**src/rtl/round_sequencer.sv**
```systemverilog
// ============================================================================
//  Module   : round_sequencer
//  Purpose  : Central round controller for the pattern-memory game. Latches
//             the selected level on a start key edge, then runs every round
//             as RST -> GEN -> SHOW -> INPUT -> JUDGE (-> GAP -> RST ...),
//             counting rounds and wins until NUM_ROUNDS rounds are played.
//  Options  : ROUND_TIMEOUT_EN - when defined, the INPUT phase is closed as
//             a lost round after TIMEOUT_CYCLES cycles without inp_done.
//  Ports    :
//    clk          in   system clock (1 kHz domain)
//    rst          in   asynchronous active-low reset
//    level[2:0]   in   one-hot level (001 / 010 / 100)
//    level_valid  in   level is stable and may be latched
//    start        in   start key, level-sensitive, edge-detected here
//    gen_done     in   pattern generator finished
//    show_done    in   pattern display finished
//    inp_done     in   input trim finished
//    round_win    in   comparator verdict, valid with inp_done
//    sub_rst_n    out  active-low round-local reset for the sub-blocks
//    gen_en       out  generator enable
//    show_en      out  display enable
//    inp_en       out  input-trim enable
//    lv_mask      out  active pattern slots for the latched level
//    round_count  out  rounds completed
//    answer_count out  rounds won
//    score        out  10 * answer_count, latched at game end
//    game_end     out  game finished
//    state_dbg    out  current state encoding
//  Revision : 1.0 - initial release
// ============================================================================
`default_nettype none

module round_sequencer #(
  parameter int NUM_ROUNDS     = 10,
  parameter int RST_PULSE      = 2,
  parameter int GAP_CYCLES     = 3,
  parameter int TIMEOUT_CYCLES = 10000
) (
  input  logic        clk,
  input  logic        rst,
  input  logic [2:0]  level,
  input  logic        level_valid,
  input  logic        start,
  input  logic        gen_done,
  input  logic        show_done,
  input  logic        inp_done,
  input  logic        round_win,
  output logic        sub_rst_n,
  output logic        gen_en,
  output logic        show_en,
  output logic        inp_en,
  output logic [15:0] lv_mask,
  output logic [4:0]  round_count,
  output logic [4:0]  answer_count,
  output logic [6:0]  score,
  output logic        game_end,
  output logic [2:0]  state_dbg
);

  typedef enum logic [2:0] {
    S_IDLE  = 3'd0,
    S_RST   = 3'd1,
    S_GEN   = 3'd2,
    S_SHOW  = 3'd3,
    S_INPUT = 3'd4,
    S_JUDGE = 3'd5,
    S_GAP   = 3'd6,
    S_DONE  = 3'd7
  } state_t;

  state_t      state;
  state_t      state_nxt;
  logic        start_q;
  logic        start_edge;
  logic        level_ok;
  logic [15:0] mask_sel;
  logic [15:0] dwell_cnt;
  logic        rst_last;
  logic        gap_last;
  logic        win_q;
  logic        timeout_hit;
  logic [5:0]  rounds_next;
  logic [4:0]  answers_next;
  logic [8:0]  score_full;
  logic        sub_rst_n_nxt;
  logic        gen_en_nxt;
  logic        show_en_nxt;
  logic        inp_en_nxt;
  logic        game_end_nxt;

  assign start_edge = start & ~start_q;
  assign level_ok   = level_valid &
                      ((level == 3'b001) | (level == 3'b010) | (level == 3'b100));
  assign state_dbg  = state;

  // Dwell counter is only meaningful in RST and GAP; it restarts on entry.
  assign rst_last = (dwell_cnt == 16'(RST_PULSE - 1));
  assign gap_last = (dwell_cnt == 16'(GAP_CYCLES - 1));

  assign rounds_next  = {1'b0, round_count} + 6'd1;
  assign answers_next = answer_count + {4'b0, win_q};
  assign score_full   = {4'b0, answers_next} * 9'd10;

  always_comb begin
    mask_sel = 16'h0000;
    case (level)
      3'b001:  mask_sel = 16'h00FF;
      3'b010:  mask_sel = 16'h0FFF;
      3'b100:  mask_sel = 16'hFFFF;
      default: mask_sel = 16'h0000;
    endcase
  end

`ifdef ROUND_TIMEOUT_EN
  logic [13:0] to_cnt;

  // Counts cycles spent in INPUT; cleared in every other state so that it
  // starts from zero on each INPUT entry.
  always_ff @(posedge clk or negedge rst) begin
    if (!rst) begin
      to_cnt <= 14'd0;
    end else if (state != S_INPUT) begin
      to_cnt <= 14'd0;
    end else begin
      to_cnt <= to_cnt + 14'd1;
    end
  end

  assign timeout_hit = (state == S_INPUT) && (to_cnt == 14'(TIMEOUT_CYCLES - 1));
`else
  assign timeout_hit = 1'b0;
`endif

  // State register
  always_ff @(posedge clk or negedge rst) begin
    if (!rst) begin
      state <= S_IDLE;
    end else begin
      state <= state_nxt;
    end
  end

  // Next state and next values of the registered outputs
  always_comb begin
    state_nxt = state;
    case (state)
      S_IDLE:  if (start_edge && level_ok) state_nxt = S_RST;
      S_RST:   if (rst_last) state_nxt = S_GEN;
      // A done input only counts while its block has actually been enabled.
      S_GEN:   if (gen_en && gen_done) state_nxt = S_SHOW;
      S_SHOW:  if (show_en && show_done) state_nxt = S_INPUT;
      S_INPUT: if ((inp_en && inp_done) || timeout_hit) state_nxt = S_JUDGE;
      S_JUDGE: state_nxt = (rounds_next >= 6'(NUM_ROUNDS)) ? S_DONE : S_GAP;
      S_GAP:   if (gap_last) state_nxt = S_RST;
      S_DONE:  if (start_edge) state_nxt = S_IDLE;
      default: state_nxt = S_IDLE;
    endcase

    // An enable rises one cycle after its state is entered and drops on the
    // same edge the state is left, so it never overlaps another phase.
    gen_en_nxt    = (state == S_GEN)   && (state_nxt == S_GEN);
    show_en_nxt   = (state == S_SHOW)  && (state_nxt == S_SHOW);
    inp_en_nxt    = (state == S_INPUT) && (state_nxt == S_INPUT);
    sub_rst_n_nxt = (state_nxt != S_IDLE) && (state_nxt != S_RST) &&
                    (state_nxt != S_DONE);
    game_end_nxt  = (state_nxt == S_DONE);
  end

  // Registered outputs, counters and round bookkeeping
  always_ff @(posedge clk or negedge rst) begin
    if (!rst) begin
      start_q      <= 1'b0;
      dwell_cnt    <= 16'd0;
      win_q        <= 1'b0;
      sub_rst_n    <= 1'b0;
      gen_en       <= 1'b0;
      show_en      <= 1'b0;
      inp_en       <= 1'b0;
      game_end     <= 1'b0;
      lv_mask      <= 16'h0000;
      round_count  <= 5'd0;
      answer_count <= 5'd0;
      score        <= 7'd0;
    end else begin
      start_q   <= start;
      sub_rst_n <= sub_rst_n_nxt;
      gen_en    <= gen_en_nxt;
      show_en   <= show_en_nxt;
      inp_en    <= inp_en_nxt;
      game_end  <= game_end_nxt;

      if (((state == S_RST) || (state == S_GAP)) && (state_nxt == state)) begin
        dwell_cnt <= dwell_cnt + 16'd1;
      end else begin
        dwell_cnt <= 16'd0;
      end

      if ((state == S_IDLE) && (state_nxt == S_RST)) begin
        lv_mask      <= mask_sel;
        round_count  <= 5'd0;
        answer_count <= 5'd0;
        score        <= 7'd0;
      end

      // A timeout leaves INPUT without inp_done, which forces a lost round.
      if ((state == S_INPUT) && (state_nxt == S_JUDGE)) begin
        win_q <= inp_en & inp_done & round_win;
      end

      if (state == S_JUDGE) begin
        if (round_count != 5'(NUM_ROUNDS)) begin
          round_count <= round_count + 5'd1;
        end
        answer_count <= answers_next;
        if (state_nxt == S_DONE) begin
          score <= (score_full > 9'd127) ? 7'd127 : score_full[6:0];
        end
      end

      if ((state == S_DONE) && (state_nxt == S_IDLE)) begin
        round_count  <= 5'd0;
        answer_count <= 5'd0;
        score        <= 7'd0;
      end
    end
  end

endmodule

`default_nettype wire

```
**config.mk**
```make
export PLATFORM = ihp-sg13g2
export DESIGN_NAME = round_sequencer
export DESIGN_NICKNAME = d
export VERILOG_FILES = /design/src/rtl/round_sequencer.sv
export SDC_FILE = /design/constraint.sdc
export NUM_CORES = 1
export LEC_CHECK = 0
export BUFFER_PORTS_ARGS = -buffer_cell sg13g2_buf_2
export CAP_MARGIN = 20
export CORE_UTILIZATION = 30
export CTS_BUF_LIST = sg13g2_buf_8 sg13g2_buf_16
export CTS_CLUSTER_DIAMETER = 30
export DETAILED_ROUTE_END_ITERATION = 16
export PLACE_DENSITY_LB_ADDON = 0.2
export SETUP_SLACK_MARGIN = 0.15
export SYNTH_ARGS = -nofsm -noshare
export SYNTH_HDL_FRONTEND = slang
export SYNTH_SLANG_ARGS = --single-unit
```
**constraint.sdc**
```tcl
create_clock -name clk -period 2.82 [get_ports clk]
set_input_delay 0 -clock clk [delete_from_list [all_inputs] [get_ports clk]]
set_output_delay 0 -clock clk [all_outputs]
set_load 0.1 [all_outputs]
```
==> results.txt, run 1 <==
maximum buffer depth of the clock tree: 2
setup ws final: 1270 ps
TAP cells: 0
Post-Syn Area: 4740 sq um
final non-filler cell area: 5320 sq um
cts bufs inserted: 9
cells after synthesis: 295
Post-Route WL: 9150 um
Core Util, Final: 0.351
Slew Viols, Final: 0
critical path startpoint category: register
width of the die: 161 um
H-tree levels: 3
skew final: 4.10 ps
Inserted Diodes: 0
die area: 25800 sq um
grt total ovfl: 0
first-pass GRT wire length: 14600 um
Initial Utilization: 0.313
Iter 0 DRT Violations: 169
hold_buf cts: 1
synthesis warning total: 1
min-delay worst type: in -> reg
hold violation count in the final report: 0
Fin Setup TNS: 0 ps
Leak: 633 nW
Die Ht: 161 um
RSZ-0062 raised after global routing: false
Residual DRC: 0
Metal2 wire length: 5030 um
fmax: 643 MHz
#FFs+latches synth: 46
proportion of layout cells with a drive suffix above 1: 0.219
DR WL Metal4: 232 um
Netlist cell types: 36
pwr/cell area: 558 nW/um^2
via count: 2200
Worst Max-Slew Pin Slew: 397 ps
run status: finished, final reports clean
worst slack at placement: 1250 ps
max cap viols: 0
Total Power: 2.96 mW
Peak supply drop: 0.00843 V
Worst-Skew Late Latency: 170 ps
Tmin final: 1550 ps
CP arrival: 1610 ps
Overall Global Routing Usage: 0.0499
critical path required time: 2870 ps
Rel. slew slack: 0.842
Post-Synthesis Net Count: 306
Avg Vias per Cell: 6.25
most common cell after layout, fill and taps aside: buf_2
worst-path fanout max: 8
most frequent cells in the layout: buf_2 (51), dfrbpq_1 (46), nor2_1 (26)
period utilization: 0.551
Core ar.: 15200 sq um
wire per inst: 26.0 um
synthesized area per cell: 16.1 sq um
largest net degree at the start of global routing: 9
clk sinks: 46
root buffer cell: buf_8
WL Metal3: 3880 um
Final nets: 363
gp weighted congestion: 0.446
sequential element share of the synthesized area: 0.475
site row count: 32
Worst setup EP type: register
Worst-path clk slew: 30 ps
vias in the first global route: 2243
synthesis-to-finish area growth: 12.1%
number of nets still failing antenna checks after routing: 0
CTS tree: built
HPWL after DPL: 7040 um
max-fanout violation count: 0
port bufs: 51
WS Path Type: reg -> reg
post-CTS setup buffer count: 0
post-CTS sizing: 0
Setup Viol. Count Final: 0
initial antenna violation count: 0
area post-placement: 5080 sq um
first-pass detailed-route iteration total: 4
Ports: 52
==> per-layer routing <==
| layer | global-route usage | share of wire |
|---|---|---|
| Metal2 | 0.133 | 0.55 |
| Metal3 | 0.0738 | 0.42 |
| Metal5 | 0 | 0.00022 |
| Metal4 | 0 | 0.025 |
==> through the flow <==
step                      cells  hold WS [ps]
after global routing        352          5.23
final                       352          21.6
after global placement      340          99.0
after CTS                   352          6.74
after floorplan             295          32.2
after detailed placement    340           100
==> registers in the layout (all words and copies together), names as in the netlist <==
register      flops
show_en           1
gen_en            1
win_q             1
inp_en            1
round_count       5
start_q           1
state_dbg         3
sub_rst_n         1
lv_mask           3
game_end          1
score             7
answer_count      5
dwell_cnt        16
==> power by group <==
part           switching, mW  total [mW]  internal [mW]
clock network          0.169       0.407          0.237
logic                   1.03        1.33          0.300
registers              0.113        1.23           1.11
==> critical path, stage by stage, from the launching register on <==
cell and delay [ps]:
dfrbpq_1 220, nor4_2 180, nand2_2 100, or4_1 250
a22oi_1 170, buf_1 190, buf_1 250, nor2_2 70
==> worst paths after layout <==
check,startpoint,end,slack [ps],depth (start not counted)
worst max-delay path,dwell_cnt[8],dwell_cnt[9],1270,7
worst min-delay path,round_win,win_q,20,2
worst max register to register,dwell_cnt[8],dwell_cnt[9],1270,7
worst min register to register,lv_mask[7],lv_mask[7],280,1
max in group asynchronous,rst,start_q,2010,4
min in group asynchronous,rst,lv_mask[7],80,1
==> cell usage after synthesis (all sizes together) <==
cell	number	share of area
nand3	12	0.023
nand2	25	0.039
dfrbpq	46	0.47
or2	4	0.0076
xor2	6	0.018
and3	3	0.0080
nand2b	5	0.0096
xnor2	17	0.052
nor2	37	0.065
a21o	3	0.0084
nor4	8	0.023
inv	13	0.015
nor3	11	0.021
o21ai	19	0.036
a221oi	5	0.015
or4	3	0.0092
nand4	9	0.021
mux2	2	0.0076
nor2b	3	0.0065
nand3b	3	0.0080
or3	1	0.0027
a21oi	22	0.043
and2	5	0.0096
buf	26	0.058
and4	3	0.0092
a22oi	4	0.0091
==> cell families (layout without fill, tap and decap cells) <==
kind of cell           after synthesis  in the layout  synth area share
AND/OR/NAND/NOR                    132            132             0.262
AO/OA/AOI/OAI                       53             53             0.112
flip-flops                          46             46             0.475
buffers and inverters               39             96            0.0727
XOR/XNOR                            23             23            0.0704
multiplexers                         2              2           0.00765
==> layout make-up <==
cell class	instances	area, sq um
Clock buffer	9	212
Clock inverter	2	10.9
Fill cell	1008	9840
Inverter	13	70.8
Multi-Input combinational cell	210	2150
Sequential cell	46	2250
Timing Repair Buffer	72	624
Power figures use the tool's default switching activity.
==> run 2, diff against run 1 <==
Clock period 2.82 ns to 1.4 ns, I/O delays scaled along.
==> results.txt, run 2 (synthesis gave the netlist of run 1 again) <==
Metal2 wire length: 4860 um (-3.3%)
maximum buffer depth of the clock tree: 2 (unchanged)
critical path, cell by cell: and4_1 -> nand4_1 -> nor3_1 -> xnor2_1 -> nor2_2
DR WL Metal4: 67 um (-71%)
largest net degree at the start of global routing: 9 (unchanged)
clock network power share: 0.136 (about the same)
most frequent cells in the layout: buf_2 (53), dfrbpq_1 (34), buf_1 (33)
worst slack at placement: 123 ps (-1130 ps)
Leak: 626 nW (-1.2%)
Ports: 52 (unchanged)
Worst Max-Slew Pin Slew: 258 ps (-138 ps)
fmax: 822 MHz (+28%)
Die Ht: 161 um (unchanged)
Avg Vias per Cell: 6.00 (-4.0%)
first-pass detailed-route iteration total: 4 (unchanged)
clk sinks: 46 (unchanged)
critical path startpoint category: register
RSZ-0062 raised after global routing: true
sequential share of power: 0.412 (-0.002)
CP peak stage delay: 250 ps (about the same)
pwr/cell area: 1100 nW/um^2 (+97%)
TAP cells: 0 (unchanged)
Peak supply drop: 0.0148 V (+75%)
gp weighted congestion: 0.460 (+3.2%)
filler cell count in the final layout: 986 (-2.2%)
Overall Global Routing Usage: 0.0491 (-0.000726)
Inserted Diodes: 0 (unchanged)
CTS tree: built
site row count: 32 (unchanged)
synthesis-to-finish area growth: 17.1%
vias in the first global route: 2375 (+5.9%)
WL Metal3: 4280 um (+10%)
Final nets: 381 (+5.0%)
P_sw: 2.67 mW (+100%)
first-pass GRT wire length: 14700 um (+0.55%)
setup ws final: 183 ps (-1080 ps)
max cap viols: 0 (unchanged)
slowest CP cell: dfrbpq_1
critical path required time: 1460 ps (-1410 ps)
sw frac: 0.437 (-0.00538)
Worst-Skew Late Latency: 170 ps (about the same)
Post-Route WL: 9210 um (+0.68%)
CP arrival: 1280 ps (-330 ps)
root buffer cell: buf_8
wire per inst: 24.6 um (-5.5%)
width of the die: 161 um (unchanged)
skew final: 4.38 ps (+0.281 ps)
Initial Utilization: 0.313 (unchanged)
Largest regs: dwell_cnt: 16 flops, score: 7 flops
cts bufs inserted: 9 (unchanged)
Comb pwr share: 0.452 (+0.003)
proportion of layout cells with a drive suffix above 1: 0.259 (+0.0399)
period utilization: 0.869 (+0.318)
Slew Viols, Final: 0 (unchanged)
grt total ovfl: 0 (unchanged)
initial antenna violation count: 0 (unchanged)
Setup Viol. Count Final: 0 (unchanged)
reg2reg setup slack: 180 ps (-1080 ps)
Core ar.: 15200 sq um (unchanged)
register area: 2280 sq um (+0.97%)
worst-path fanout max: 7 (-1)
max-fanout violation count: 0 (unchanged)
WS Path Type: reg -> reg
Int Pwr: 3.43 mW (+110%)
Worst-path clk slew: 30 ps (about the same)
die area: 25800 sq um (unchanged)
Rel. slew slack: 0.897 (+0.0552)
run status: finished, final reports clean
most common cell after layout, fill and taps aside: buf_2
via count: 2251 (+2.3%)
Core Util, Final: 0.367 (+0.0158)
Fin Setup TNS: 0 ps (unchanged)
H-tree levels: 3 (unchanged)
largest register by flop count: dwell_cnt
number of nets still failing antenna checks after routing: 0 (unchanged)
port bufs: 51 (unchanged)
Residual DRC: 0 (unchanged)
hold violation count in the final report: 0 (unchanged)
min-delay worst type: in -> reg
Buf/Inv on CP: 0 (-2)
CP top delay family: simple AND/OR/NAND/NOR gates
Worst setup EP type: register
HPWL after DPL: 7200 um (+2.2%)
Iter 0 DRT Violations: 138 (-18%)
Tmin final: 1220 ps (-338 ps)
multi-input logic area: 2170 sq um (+1.2%)
Largest register FFs: 16 (unchanged)
-- run 2: power groups by stage --
| stage | registers (mW) | clock network [mW] | logic, mW |
|---|---|---|---|
| 6_report | 2.51 | 0.832 | 2.76 |
| 5_1_grt | 2.56 | 0.908 | 2.92 |
| 4_1_cts | 2.51 | 0.855 | 2.75 |
| 3_5_place_dp | 2.53 | 0 | 2.73 |
| 3_3_place_gp | 2.52 | 0 | 2.73 |
| 2_1_floorplan | 3.46 | 0 | 1.31 |
-- run 2: final cells by class --
class / count / area share
Multi-Input combinational cell: 210 / 0.391
Clock buffer: 9 / 0.0382
Timing Repair Buffer: 90 / 0.142
Inverter: 13 / 0.0127
Sequential cell: 46 / 0.409
Clock inverter: 7 / 0.00686
-- run 2: repair_timing --
item | 4_1_cts | 5_1_grt
hold endpoints to repair | 1 | 0
setup buffers | 2 | 6
pin swaps | 2 | 6
setup endpoints to repair | 8 | 29
hold buffers | 1 | 0
gates resized for setup | 0 | 6
-- run 2: through the flow --
stage          total power, mW  hold WS [ps]  cell area [sq um]  cells
2_1_floorplan             4.76          32.2               4760    295
3_3_place_gp              5.26           101               5190    350
3_5_place_dp              5.26          99.9               5190    350
4_1_cts                   6.12          17.4               5470    369
5_1_grt                   6.39          18.7               5560    375
6_report                  6.10          24.8               5560    375
-- run 2: metal layers --
| layer | up-vias | track usage | share of wire |
|---|---|---|---|
| Metal1 | 1202 | - | - |
| Metal2 | 1033 | 0.120 | 0.53 |
| Metal3 | 16 | 0.0812 | 0.46 |
| Metal4 | 0 | 0 | 0.0073 |
| Metal5 | - | 0 | 0 |
-- run 2: path summary, 6_finish.rpt --
kind                                 end    startpoint  cells after the start
min                                win_q     round_win                      2
min in group asynchronous  dwell_cnt[13]           rst                      1
min reg2reg                   lv_mask[7]    lv_mask[7]                      1
max                         dwell_cnt[9]  dwell_cnt[0]                      5
max reg2reg                 dwell_cnt[9]  dwell_cnt[0]                      5
max in group asynchronous   state_dbg[0]           rst                      3
==> run 3, diff against run 2 <==
Settings changed: CTS_CLUSTER_DIAMETER 30 to unset, RECOVER_POWER set to 25.
==> results.txt, run 3 (synthesis gave the netlist of run 1 again) <==
pwr/cell area: 1100 nW/um^2 (+0.10%)
Inserted Diodes: 0 (unchanged)
vias in the first global route: 2375 (unchanged)
WS Path Type: reg -> reg
max cap viols: 0 (unchanged)
Hold Slack: 24.9 ps (+0.0486 ps)
initial antenna violation count: 0 (unchanged)
site row count: 32 (unchanged)
Slew Viols, Final: 0 (unchanged)
Peak supply drop: 0.0168 V (+14%)
worst-path fanout max: 7 (unchanged)
cts bufs inserted: 9 (unchanged)
grt total ovfl: 0 (unchanged)
root buffer cell: buf_8
max-fanout violation count: 0 (unchanged)
Die Ht: 161 um (unchanged)
maximum buffer depth of the clock tree: 2 (unchanged)
skew final: 4.44 ps (+0.0573 ps)
Worst-path clk slew: 30 ps (about the same)
most frequent cells in the layout: buf_2 (50), buf_1 (36), dfrbpq_1 (34)
die area: 25800 sq um (unchanged)
synthesis-to-finish area growth: 17.0% (about the same)
run status: finished, final reports clean
TAP cells: 0 (unchanged)
first-pass GRT wire length: 14700 um (unchanged)
Worst Max-Slew Pin Slew: 258 ps (unchanged)
wire per inst: 24.5 um (about the same)
Largest register FFs: 16 (unchanged)
first-pass detailed-route iteration total: 4 (unchanged)
Tmin final: 1220 ps (-0.103 ps)
Rel. slew slack: 0.897 (unchanged)
proportion of layout cells with a drive suffix above 1: 0.251 (-0.00800)
port bufs: 51 (unchanged)
Avg Vias per Cell: 6.02 (+0.22%)
CP arrival: 1280 ps (about the same)
Overall Global Routing Usage: 0.0491 (unchanged)
hold violation count in the final report: 0 (unchanged)
period utilization: 0.869 (about the same)
RSZ-0062 raised after global routing: true
Core ar.: 15200 sq um (unchanged)
largest register by flop count: dwell_cnt
clk sinks: 46 (unchanged)
critical path startpoint category: register
Iter 0 DRT Violations: 132 (-4.3%)
number of nets still failing antenna checks after routing: 0 (unchanged)
Post-Route WL: 9210 um (about the same)
Largest regs: dwell_cnt: 16 flops, score: 7 flops
Setup Viol. Count Final: 0 (unchanged)
gp weighted congestion: 0.460 (unchanged)
critical path required time: 1460 ps (about the same)
Worst setup EP type: register
CTS tree: built
Ports: 52 (unchanged)
HPWL after DPL: 7200 um (unchanged)
Initial Utilization: 0.313 (unchanged)
Residual DRC: 0 (unchanged)
H-tree levels: 3 (unchanged)
most common cell after layout, fill and taps aside: buf_2
Leak: 626 nW (about the same)
via count: 2256 (+0.22%)
largest net degree at the start of global routing: 9 (unchanged)
fmax: 822 MHz (about the same)
width of the die: 161 um (unchanged)
Fin Setup TNS: 0 ps (unchanged)
Final nets: 381 (unchanged)
min-delay worst type: in -> reg
Worst-Skew Late Latency: 170 ps (about the same)
[run 3: cell types whose count changed in the layout (fill, tap and decap cells not counted)]
cell   delta
buf_2     -3
buf_1     +3
[run 3: power breakdown]
part           internal (mW)  switching [mW]
sequential              2.27           0.244
combinational          0.674            2.08
clock                  0.488           0.345
total                   3.43            2.67
[run 3: path summary, 6_finish.rpt]
| kind | start | to | slack (ps) | depth (start not counted) |
|---|---|---|---|---|
| max | dwell_cnt[0] | dwell_cnt[9] | 180 | 5 |
| min | round_win | win_q | 20 | 2 |
| max reg2reg | dwell_cnt[0] | dwell_cnt[9] | 180 | 5 |
| min reg2reg | lv_mask[7] | lv_mask[7] | 280 | 1 |
| max in group asynchronous | rst | state_dbg[0] | 740 | 3 |
| min in group asynchronous | rst | dwell_cnt[13] | 170 | 1 |
[run 3: critical path: stages, from the launching register on]
cell and delay [ps]:
dfrbpq_1 250, and4_1 230, nand4_1 250, nor3_1 190, xnor2_1 140, nor2_2 40
[run 3: stage by stage]
stage               worst slack [ps]  area, sq um  power [mW]  cells  utilization
floorplan                        152         4760        4.76    295            -
global placement                 141         5190        5.26    350        0.342
detailed placement               123         5190        5.26    350        0.342
CTS                              156         5470        6.12    369        0.361
global route                    77.5         5550        6.39    375        0.366
finish                           183         5550        6.10    375        0.366
[run 3: layer usage]
metal / vias to the layer above / wire length, um / track usage
Metal1: 1202 / - / -
Metal2: 1038 / 4860 / 0.120
Metal3: 16 / 4280 / 0.0812
Metal4: 0 / 67 / 0
Metal5: - / 0 / 0
[run 3: timing repair]
| item | in CTS | in global routing |
|---|---|---|
| resized for setup | 0 | 6 |
| pin swaps | 2 | 6 |
| hold buffers | 1 | 0 |
| setup buffers | 2 | 6 |
| endpoints found under the hold margin | 1 | 0 |
| setup endpoints to repair | 8 | 29 |
[run 3: final cells by class]
| class | count | area, sq um |
|---|---|---|
| Fill cell | 988 | 9600 |
| Sequential cell | 46 | 2280 |
| Multi-Input combinational cell | 210 | 2170 |
| Timing Repair Buffer | 90 | 784 |
| Clock buffer | 9 | 212 |
| Inverter | 13 | 70.8 |
| Clock inverter | 7 | 38.1 |
